$ cat src/rtl/mem_arb_pkg.sv
// mem_arb_pkg: shared FSM encoding, requester ids and default widths for mem_arbiter
package mem_arb_pkg;
  typedef enum logic [1:0] {
    IDLE  = 2'd0,
    ISSUE = 2'd1,
    WAIT  = 2'd2,
    RESP  = 2'd3
  } state_t;
  localparam logic PORT_CPU = 1'b0;
  localparam logic PORT_DBG = 1'b1;
  localparam int DEF_ADDR_W = 16;
  localparam int DEF_DATA_W = 32;
endpackage

$ cat src/rtl/mem_arbiter_if.sv
// mem_arbiter_if: bundle of requester ports 0/1 (req/we/addr/wdata/gnt/rvalid/rdata, stall0) and memory data port (mem_we/addr/wdata/rdata)
interface mem_arbiter_if import mem_arb_pkg::*; #(
  parameter int ADDR_W = DEF_ADDR_W,
  parameter int DATA_W = DEF_DATA_W
);
  logic              req0, we0, gnt0, rvalid0, stall0;
  logic [ADDR_W-1:0] addr0;
  logic [DATA_W-1:0] wdata0, rdata0;
  logic              req1, we1, gnt1, rvalid1;
  logic [ADDR_W-1:0] addr1;
  logic [DATA_W-1:0] wdata1, rdata1;
  logic              mem_we;
  logic [ADDR_W-1:0] mem_addr;
  logic [DATA_W-1:0] mem_wdata, mem_rdata;
  modport slave (
    input  req0, we0, addr0, wdata0, req1, we1, addr1, wdata1, mem_rdata,
    output gnt0, rvalid0, rdata0, stall0, gnt1, rvalid1, rdata1, mem_we, mem_addr, mem_wdata
  );
  modport master (
    output req0, we0, addr0, wdata0, req1, we1, addr1, wdata1, mem_rdata,
    input  gnt0, rvalid0, rdata0, stall0, gnt1, rvalid1, rdata1, mem_we, mem_addr, mem_wdata
  );
endinterface

$ cat src/rtl/rr_arb2.sv
// rr_arb2: two-way round-robin picker; ports clk, rst_n, req[1:0], advance (grant taken this cycle), winner
module rr_arb2 import mem_arb_pkg::*; (
  input  logic       clk,
  input  logic       rst_n,
  input  logic [1:0] req,
  input  logic       advance,
  output logic       winner
);
  logic ptr_q, ptr_d;
  always_comb begin
    winner = &req ? ptr_q : req[1];
    ptr_d  = advance ? ~winner : ptr_q;
  end
  always_ff @(posedge clk or negedge rst_n)
    if (!rst_n) ptr_q <= PORT_CPU;
    else ptr_q <= ptr_d;
endmodule

$ cat src/rtl/mem_arbiter.sv
// mem_arbiter: round-robin sharing of one memory data port by CPU (port 0) and loader (port 1); ports clk, rst_n, bus (mem_arbiter_if.slave)
module mem_arbiter import mem_arb_pkg::*; #(
  parameter int ADDR_W   = DEF_ADDR_W,
  parameter int DATA_W   = DEF_DATA_W,
  parameter int READ_LAT = 1
) (
  input logic          clk,
  input logic          rst_n,
  mem_arbiter_if.slave bus
);
  state_t            state_q, state_d;
  logic              win_q, win_d, we_q, we_d;
  logic [ADDR_W-1:0] addr_q, addr_d;
  logic [DATA_W-1:0] wdata_q, wdata_d, rdata0_q, rdata0_d, rdata1_q, rdata1_d;
  logic [1:0]        cnt_q, cnt_d;
  logic              any_req, pick, iss, resp;
  assign any_req = bus.req0 | bus.req1;
  assign iss     = state_q == ISSUE;
  assign resp    = state_q == RESP;
  rr_arb2 u_rr (
    .clk     (clk),
    .rst_n   (rst_n),
    .req     ({bus.req1, bus.req0}),
    .advance (state_q == IDLE && any_req),
    .winner  (pick)
  );
  always_comb begin
    state_d  = state_q;
    win_d    = win_q;
    we_d     = we_q;
    addr_d   = addr_q;
    wdata_d  = wdata_q;
    cnt_d    = cnt_q;
    rdata0_d = rdata0_q;
    rdata1_d = rdata1_q;
    case (state_q)
      IDLE: if (any_req) begin
        state_d = ISSUE;
        win_d   = pick;
        we_d    = pick ? bus.we1 : bus.we0;
        addr_d  = pick ? bus.addr1 : bus.addr0;
        wdata_d = pick ? bus.wdata1 : bus.wdata0;
      end
      ISSUE: begin
        cnt_d   = 2'(READ_LAT - 1);
        state_d = we_q ? IDLE : (READ_LAT > 1 ? WAIT : RESP);
      end
      WAIT: begin
        cnt_d   = cnt_q - 2'd1;
        state_d = cnt_q == 2'd1 ? RESP : WAIT;
      end
      RESP: begin
        state_d  = IDLE;
        rdata0_d = win_q == PORT_CPU ? bus.mem_rdata : rdata0_q;
        rdata1_d = win_q == PORT_DBG ? bus.mem_rdata : rdata1_q;
      end
      default: state_d = IDLE;
    endcase
  end
  always_ff @(posedge clk or negedge rst_n)
    if (!rst_n) begin
      state_q  <= IDLE;
      win_q    <= PORT_CPU;
      we_q     <= 1'b0;
      addr_q   <= '0;
      wdata_q  <= '0;
      cnt_q    <= '0;
      rdata0_q <= '0;
      rdata1_q <= '0;
    end else begin
      state_q  <= state_d;
      win_q    <= win_d;
      we_q     <= we_d;
      addr_q   <= addr_d;
      wdata_q  <= wdata_d;
      cnt_q    <= cnt_d;
      rdata0_q <= rdata0_d;
      rdata1_q <= rdata1_d;
    end
  assign bus.gnt0      = iss && win_q == PORT_CPU;
  assign bus.gnt1      = iss && win_q == PORT_DBG;
  assign bus.rvalid0   = resp && win_q == PORT_CPU;
  assign bus.rvalid1   = resp && win_q == PORT_DBG;
  assign bus.rdata0    = bus.rvalid0 ? bus.mem_rdata : rdata0_q;
  assign bus.rdata1    = bus.rvalid1 ? bus.mem_rdata : rdata1_q;
  assign bus.stall0    = rst_n & bus.req0 & ~((bus.gnt0 & we_q) | bus.rvalid0);
  assign bus.mem_we    = iss & we_q;
  assign bus.mem_addr  = addr_q;
  assign bus.mem_wdata = wdata_q;
endmodule

$ cat src/flat_wrapper.sv
// flat-port wrapper written by rule: the top's interface ports become plain ports
module mem_arbiter_flat import mem_arb_pkg::*;
#(
  parameter int ADDR_W   = DEF_ADDR_W,
  parameter int DATA_W   = DEF_DATA_W,
  parameter int READ_LAT = 1
)
  (clk, rst_n, bus_req0, bus_we0, bus_addr0, bus_wdata0, bus_req1, bus_we1, bus_addr1, bus_wdata1, bus_mem_rdata, bus_gnt0, bus_rvalid0, bus_rdata0, bus_stall0, bus_gnt1, bus_rvalid1, bus_rdata1, bus_mem_we, bus_mem_addr, bus_mem_wdata);
  mem_arbiter_if #(.ADDR_W(ADDR_W), .DATA_W(DATA_W)) bus_i ();
  input logic clk;
  input logic rst_n;
  input wire logic [$bits(bus_i.req0)-1:0] bus_req0;
  input wire logic [$bits(bus_i.we0)-1:0] bus_we0;
  input wire logic [$bits(bus_i.addr0)-1:0] bus_addr0;
  input wire logic [$bits(bus_i.wdata0)-1:0] bus_wdata0;
  input wire logic [$bits(bus_i.req1)-1:0] bus_req1;
  input wire logic [$bits(bus_i.we1)-1:0] bus_we1;
  input wire logic [$bits(bus_i.addr1)-1:0] bus_addr1;
  input wire logic [$bits(bus_i.wdata1)-1:0] bus_wdata1;
  input wire logic [$bits(bus_i.mem_rdata)-1:0] bus_mem_rdata;
  output wire logic [$bits(bus_i.gnt0)-1:0] bus_gnt0;
  output wire logic [$bits(bus_i.rvalid0)-1:0] bus_rvalid0;
  output wire logic [$bits(bus_i.rdata0)-1:0] bus_rdata0;
  output wire logic [$bits(bus_i.stall0)-1:0] bus_stall0;
  output wire logic [$bits(bus_i.gnt1)-1:0] bus_gnt1;
  output wire logic [$bits(bus_i.rvalid1)-1:0] bus_rvalid1;
  output wire logic [$bits(bus_i.rdata1)-1:0] bus_rdata1;
  output wire logic [$bits(bus_i.mem_we)-1:0] bus_mem_we;
  output wire logic [$bits(bus_i.mem_addr)-1:0] bus_mem_addr;
  output wire logic [$bits(bus_i.mem_wdata)-1:0] bus_mem_wdata;
  assign bus_i.req0 = bus_req0;
  assign bus_i.we0 = bus_we0;
  assign bus_i.addr0 = bus_addr0;
  assign bus_i.wdata0 = bus_wdata0;
  assign bus_i.req1 = bus_req1;
  assign bus_i.we1 = bus_we1;
  assign bus_i.addr1 = bus_addr1;
  assign bus_i.wdata1 = bus_wdata1;
  assign bus_i.mem_rdata = bus_mem_rdata;
  assign bus_gnt0 = bus_i.gnt0;
  assign bus_rvalid0 = bus_i.rvalid0;
  assign bus_rdata0 = bus_i.rdata0;
  assign bus_stall0 = bus_i.stall0;
  assign bus_gnt1 = bus_i.gnt1;
  assign bus_rvalid1 = bus_i.rvalid1;
  assign bus_rdata1 = bus_i.rdata1;
  assign bus_mem_we = bus_i.mem_we;
  assign bus_mem_addr = bus_i.mem_addr;
  assign bus_mem_wdata = bus_i.mem_wdata;
  mem_arbiter #(.ADDR_W(ADDR_W), .DATA_W(DATA_W), .READ_LAT(READ_LAT)) u_core (.clk(clk), .rst_n(rst_n), .bus(bus_i));
endmodule
$ cat config.mk
export PLATFORM = asap7
export DESIGN_NAME = mem_arbiter_flat
export DESIGN_NICKNAME = d
export VERILOG_FILES = /design/src/rtl/mem_arb_pkg.sv /design/src/rtl/mem_arbiter_if.sv /design/src/rtl/rr_arb2.sv /design/src/rtl/mem_arbiter.sv /design/src/flat_wrapper.sv
export SDC_FILE = /design/constraint.sdc
export NUM_CORES = 1
export LEC_CHECK = 0
export ABC_AREA = 1
export BUFFER_PORTS_ARGS = -buffer_cell BUFx2_ASAP7_75t_R
export CORE_ASPECT_RATIO = 1.2
export CORE_UTILIZATION = 30
export CORNER = WC
export CTS_BUF_LIST = BUFx4_ASAP7_75t_R BUFx8_ASAP7_75t_R BUFx16f_ASAP7_75t_R
export DETAILED_ROUTE_END_ITERATION = 12
export GPL_ROUTABILITY_DRIVEN = 0
export MAX_ROUTING_LAYER = M5
export PLACE_DENSITY = 0.55
export SLEW_MARGIN = 20
export SYNTH_ARGS = -nofsm -noshare
export SYNTH_HDL_FRONTEND = slang
export SYNTH_HIERARCHICAL = 1
export SYNTH_MINIMUM_KEEP_SIZE = 0
export SYNTH_SLANG_ARGS = --single-unit
$ cat constraint.sdc
# times in ps, capacitances in fF
create_clock -name clk -period 420 [get_ports clk]
set_input_delay 21 -clock clk [delete_from_list [all_inputs] [get_ports clk]]
set_output_delay 21 -clock clk [all_outputs]
set_load 5 [all_outputs]
==> results.json, run 1 <==
{
  "status": "finished with violations",
  "violations": "hold timing, setup timing",
  "drv_cap": 0,
  "async_flop_share": 1.00,
  "fmax_mhz": 2030,
  "grt_pass1_wl_microns": 4210,
  "crit_required_ps": 399,
  "register_area_sq_um": 45.1,
  "p_sw_mw": 1.02,
  "hold_violations": 23,
  "yosysSeqAreaShare": 0.458,
  "dp_slack_ps": 26.4,
  "design.die.area_sq_um": 405,
  "power_mw": 2.28,
  "placed_cells": 1132,
  "grt_max_degree": 69,
  "hold_path_startpoint": "bus_addr0[9]",
  "clock_power_share": 0.165,
  "fin_nets": 1712,
  "p_int_mw": 1.26,
  "multiInputGateArea_sq_um": 46.7,
  "clockRootBuffer": "BUFx4",
  "dr.pass1.iters": 4,
  "setup_slack_ps": -73.3,
  "crit_fanout": 17,
  "clkLatencyLatePin_ps": 159,
  "synth_seq_cells": 119,
  "yosysWarningCount": 34,
  "worst-endpoint-arrival_ps": 472,
  "drc": 0,
  "finalNonFillerCells": 1736,
  "die_y_microns": 21.9,
  "r2r_start": "u_core/state_q[1]",
  "synthesis.area_sq_um": 98.6,
  "gr-total-overflow": 0,
  "setup_tns_ps": -4581,
  "grt_pass1_vias": 8276,
  "synthFlopType": "DFFASRHQNx1",
  "core.rowCount": 73,
  "wl_per_cell_microns": 1.86,
  "n_antenna_cell": 0,
  "min_to": "u_core/bus.mem_addr[9]",
  "power_leakage_nw": 1920,
  "cts.sinks": 119,
  "dpl.hpwl_microns": 1770,
  "vias_per_cell": 5.68,
  "via_count": 9865,
  "core_area_sq_um": 325,
  "switching_share": 0.446,
  "combPwrFrac": 0.608,
  "path_clk_slew_ps": 21,
  "netlist_instances": 632,
  "rsz0062_at_grt": "yes",
  "ios": 252,
  "yosysTopAreaCellShare": 0.458,
  "period_minus_slack_ps": 493,
  "setup_viol": 70,
  "htree_levels": 4,
  "r2r_cells": 9,
  "synth_comb_area_leader": "compound AO/OA/AOI/OAI gates",
  "finalInstanceArea_sq_um": 180,
  "layout_worst_path_cycle_share": 1.17,
  "hold_path_depth": 5,
  "grt.total_usage": 0.107,
  "postRouteAntennaNets": 0,
  "timing.rr.end": "u_core/u_rr/ptr_q",
  "synth_area_leaders": "DFFASRHQNx1 46%, OAI21x1 26%, NAND3x1 10%",
  "min_path_type": "input port to flop",
  "worst_slew_margin_rel": 0.249,
  "synth-xor-area-share": 0.00163,
  "final_util": 0.555,
  "cts_tree": "built",
  "crit_path_start_kind": "flop",
  "synth-adder-area-share": 0,
  "synth-simple-area-share": 0.167,
  "seqPwrFrac": 0.228,
  "cp-end-kind": "output port",
  "fill_cells": 1413,
  "numCtsBuffers": 17,
  "netlist.top_cell.by_area": "DFFASRHQNx1",
  "routed_wl_microns": 3220,
  "avgSynthCellArea_sq_um": 0.156,
  "syn_to_final_growth_pct": 82.7,
  "drive_gt1_frac": 0.587,
  "criticalPathCategory": "flop to output port",
  "start_util": 0.304,
  "slew_violations": 0,
  "synth-compound-area-share": 0.262,
  "placedInstanceArea_sq_um": 124,
  "ys_types": 24,
  "worst-r2r-setup-slack_ps": 13,
  "first_iter_violations": 138,
  "ir_drop_mv": 8.83,
  "whs_ps": -55.0,
  "cts_buffer_depth": 2,
  "worst_pin_slew_ps": 240,
  "power.density_nw_per_um2": 12700,
  "dieWidth_microns": 18.5,
  "clock_skew_ps": 10.5,
  "portBuffers": 251
}
## state kept, by name, indices dropped and copies added, names as in the netlist
name,flops
u_core/bus.mem_wdata,32
u_core/rdata0_q,32
u_core/rdata1_q,32
u_core/bus.mem_addr,16
u_core/cnt_q,2
u_core/state_q,2
u_core/u_rr/ptr_q,1
u_core/we_q,1
u_core/win_q,1
## power groups by stage
stage / Combinational [mW] / Clock (mW) / Sequential [mW]
after floorplan: 0.847 / 0 / 0.517
after global placement: 1.06 / 0 / 0.526
after detailed placement: 1.06 / 0 / 0.528
after CTS: 1.29 / 0.381 / 0.519
after global routing: 1.44 / 0.393 / 0.526
final: 1.39 / 0.375 / 0.519
## worst max-delay path by stage
stage	start	to	slack, ps	cells past startpoint
floorplan	u_core/win_q	u_core/rdata1_q[22]	80	5
global placement	u_core/state_q[0]	bus_rdata0[27]	32	5
detailed placement	u_core/state_q[0]	bus_rdata0[27]	26	5
CTS	u_core/state_q[0]	bus_rdata1[22]	-75	6
global route	u_core/state_q[1]	bus_rdata1[23]	-93	6
finish	u_core/state_q[1]	bus_rdata0[9]	-73	6
## critical path, stage by stage (launching register included)
cell	delay, ps
DFFASRHQNx1	98
NOR2x2	30
BUFx6f	40
BUFx12f	38
NAND3x1	30
OAI21x1	27
BUFx3	41
## cells in the final DEF, fill, tap and decap left out
cell,synthesis,final
BUFx2,24,747
OAI21x1,218,218
DFFASRHQNx1,119,119
TIEHIx1,2,119
INVx1,103,102
BUFx3,8,73
NAND2x1,52,51
NAND3x1,64,37
NAND3x2,0,27
BUFx6f,5,20
BUFx16f,0,18
INVx2,2,8
BUFx12f,11,8
NOR2x1,8,6
BUFx5,0,5
BUFx4,0,3
BUFx8,0,3
NOR2x2,1,3
AND2x2,4,3
INVx4,0,2
AND2x6,0,2
AND2x4,1,2
NAND2x2,1,2
AOI21x1,2,2
INVx5,0,1
INVx3,1,1
BUFx10,0,1
INVx6,0,1
AO21x1,1,1
AND3x1,1,1
OR2x6,0,1
XOR2x2,1,1
OA21x2,1,1
BUFx4f,1,1
## metal layers
layer | GRT usage | wire (microns) | vias to the layer above
M7 | - | 0 | -
M6 | - | 0 | 0
M5 | 0.0286 | 127 | 0
M4 | 0.0358 | 327 | 133
M3 | 0.164 | 1650 | 646
M2 | 0.174 | 1120 | 5296
M1 | - | - | 3790
## cell families (layout without fill, tap and decap cells)
group                  Yosys count  in the layout
XOR/XNOR                         1              1
AO/OA/AOI/OAI                  222            222
AND/OR/NAND/NOR                133            135
flip-flops                     119            119
buffers and inverters          155            994
other                            2            119
## synthesized netlist by cell type (2+ instances only)
library cell	instances
AOI21x1	2
NAND3x1	64
BUFx6f	5
INVx1	103
NAND2x1	52
TIEHIx1	2
BUFx12f	11
BUFx3	8
AND2x2	4
INVx2	2
DFFASRHQNx1	119
NOR2x1	8
BUFx2	24
OAI21x1	218
## timing repair
item	4_1_cts	5_1_grt
setup endpoints to repair	70	90
gates resized for setup	150	33
cloned	5	1
pin swaps	15	14
endpoints found under the hold margin	235	72
setup buffers	24	11
hold buffers	240	292
## area by class of cell
cell class / instances / area share
flip-flops and latches: 119 / 0.251
inverters: 106 / 0.0266
tie cells: 119 / 0.0289
clock inverters: 9 / 0.00340
multi-input cells: 358 / 0.259
clock buffers: 22 / 0.0331
repair buffers: 857 / 0.374
well taps: 146 / 0.0236
No activity file was read; power rests on OpenSTA's default activity.
==> run 2: changes to the inputs <==
--- a/config.mk
+++ b/config.mk
@@ -7,6 +7,8 @@
 export LEC_CHECK = 0
 export ABC_AREA = 1
 export BUFFER_PORTS_ARGS = -buffer_cell BUFx2_ASAP7_75t_R
+export CELL_PAD_IN_SITES_DETAIL_PLACEMENT = 0
+export CELL_PAD_IN_SITES_GLOBAL_PLACEMENT = 2
 export CORE_ASPECT_RATIO = 1.2
 export CORE_UTILIZATION = 30
 export CORNER = WC
@@ -14,7 +16,7 @@
 export DETAILED_ROUTE_END_ITERATION = 12
 export GPL_ROUTABILITY_DRIVEN = 0
 export MAX_ROUTING_LAYER = M5
-export PLACE_DENSITY = 0.55
+export PLACE_DENSITY = 0.76
 export SLEW_MARGIN = 20
 export SYNTH_ARGS = -nofsm -noshare
 export SYNTH_HDL_FRONTEND = slang
==> run 2 against run 1 <==
Against the previous run: the run still ends with hold timing, setup timing unresolved; utilization shrank 1.0 points; cell count decreased by 0.46%; flip-flop and latch count unchanged; non-clock buffer count down 9; critical path depth unchanged; power is 0.57% lower; worst hold slack improved by 45 ps; global-route usage is 0.092 points lower.
==> results.json, run 2 (same netlist as run 1, synthesis figures left out) <==
{
  "status": "finished with violations",
  "violations": "hold timing, setup timing",
  "core.rowCount": 73,
  "highest_layer": "M5",
  "worst_slew_margin_rel": 0.345,
  "slowest_stage": "DFFASRHQNx1",
  "final_common_cell": "BUFx2",
  "crit_path_start_kind": "flop",
  "wl_m3_microns": 1550,
  "drive_gt1_frac": 0.574,
  "cts_tree": "built",
  "power.density_nw_per_um2": 12800,
  "htree_levels": 4,
  "grt_pass1_wl_microns": 4210,
  "min_path_type": "input port to flop",
  "clock_skew_ps": 10.3,
  "wl_per_cell_microns": 1.74,
  "clkLatencyLatePin_ps": 157,
  "layout_worst_path_cycle_share": 1.18,
  "via_count": 9543,
  "grt_max_degree": 55,
  "cts.sinks": 119,
  "cp-end-kind": "output port",
  "cts_buffer_depth": 2,
  "dpl.hpwl_microns": 1770,
  "core_area_sq_um": 325,
  "final_util": 0.544,
  "grt.total_usage": 0.106,
  "worst_pin_slew_ps": 210,
  "fmax_mhz": 2010,
  "final_cell_mix": "751 x BUFx2, 218 x OAI21x1, 119 x DFFASRHQNx1, 119 x TIEHIx1, 103 x INVx1",
  "gr-total-overflow": 0,
  "routed_wl_microns": 3010,
  "drv_cap": 0,
  "syn_to_final_growth_pct": 79.3,
  "dr.pass1.iters": 3,
  "m4_length_microns": 293,
  "ir_drop_mv": 7.24,
  "drc": 0,
  "rsz0062_at_grt": "yes",
  "crit_fanout": 8,
  "worst-endpoint-arrival_ps": 476,
  "m2_length_microns": 1070,
  "numCtsBuffers": 17,
  "hold_violations": 26,
  "design.die.area_sq_um": 405,
  "slew_violations": 0,
  "period_minus_slack_ps": 497,
  "crit_required_ps": 399,
  "portBuffers": 251,
  "first_iter_violations": 107,
  "dp_slack_ps": 45.3,
  "criticalPathCategory": "flop to output port",
  "placedInstanceArea_sq_um": 123,
  "die_y_microns": 21.9,
  "setup_slack_ps": -76.9,
  "clockRootBuffer": "BUFx4",
  "vias_per_cell": 5.52,
  "cpPeakStageDelay_ps": 97,
  "ios": 252,
  "dieWidth_microns": 18.5,
  "postRouteAntennaNets": 0,
  "setup_tns_ps": -4807,
  "cp_cell_sequence": "NOR2x2 -> BUFx6f -> AND2x4 -> BUFx10 -> OAI21x1 -> BUFx3",
  "whs_ps": -10.5,
  "setup_viol": 70,
  "grt_pass1_vias": 8309,
  "n_antenna_cell": 0,
  "path_clk_slew_ps": 21,
  "start_util": 0.304,
  "power_leakage_nw": 1880,
  "fin_nets": 1703,
  "finalInstanceArea_sq_um": 177
}
[run 2: cell count changes in the layout (fill, tap and decap cells not counted), sizes merged]
cell,change
BUF,-6
INV,-2
[run 2: power by group]
| group | total (mW) | internal (mW) | leakage (nW) | switching, mW |
|---|---|---|---|---|
| Clock | 0.391 | 0.264 | 144 | 0.126 |
| Sequential | 0.516 | 0.463 | 280 | 0.0534 |
| Combinational | 1.36 | 0.542 | 1450 | 0.817 |
[run 2: metal layers]
layer / GRT usage / vias to the layer above
M7: - / -
M6: - / 0
M5: 0.0221 / 0
M4: 0.0403 / 131
M3: 0.166 / 472
M2: 0.169 / 5158
M1: - / 3782
[run 2: worst max-delay path, delay by kind of cell, from the launching register on]
family | cells | cell delay, ps
AND/OR/NAND/NOR | 2 | 71
flip-flops | 1 | 97
buffers and inverters | 3 | 122
AO/OA/AOI/OAI | 1 | 24
[run 2: path summary, 6_finish.rpt]
kind                                      from                  endpoint  slack, ps  depth (start not counted)
max in group asynchronous                rst_n       u_core/rdata1_q[23]        283                          7
min in group asynchronous                rst_n       u_core/rdata1_q[10]         18                          7
setup / recovery             u_core/state_q[0]             bus_rdata1[8]        -77                          6
hold / removal                  bus_wdata0[13]  u_core/bus.mem_wdata[13]        -10                          7
hold reg to reg            u_core/rdata1_q[24]       u_core/rdata1_q[24]         79                          1
setup reg to reg             u_core/u_rr/ptr_q  u_core/bus.mem_wdata[22]         16                          8
[run 2: cell type report]
cell class / count / area [sq um]
fill: 1601 / 148
timing repair buffer: 848 / 65.9
sequential: 119 / 45.1
multi-input combinational: 358 / 44.6
clock buffer: 25 / 6.42
tie: 119 / 5.21
inverter: 106 / 4.69
tap: 146 / 4.26
clock inverter: 7 / 0.510
[run 2: stage by stage]
| step | hold WS [ps] | cells | power (mW) |
|---|---|---|---|
| after floorplan | -7.25 | 749 | 1.36 |
| after global placement | 46.1 | 1121 | 1.57 |
| after detailed placement | 44.8 | 1121 | 1.58 |
| after CTS | -95.9 | 1425 | 2.18 |
| after global routing | -14.0 | 1728 | 2.35 |
| final | -10.5 | 1728 | 2.27 |
[run 2: repair_timing]
| item | CTS | global route |
|---|---|---|
| setup buffers | 28 | 14 |
| cloned | 6 | 0 |
| endpoints found under the hold margin | 163 | 88 |
| endpoints found under the setup margin | 70 | 70 |
| hold buffers | 238 | 289 |
| pin swaps | 27 | 20 |
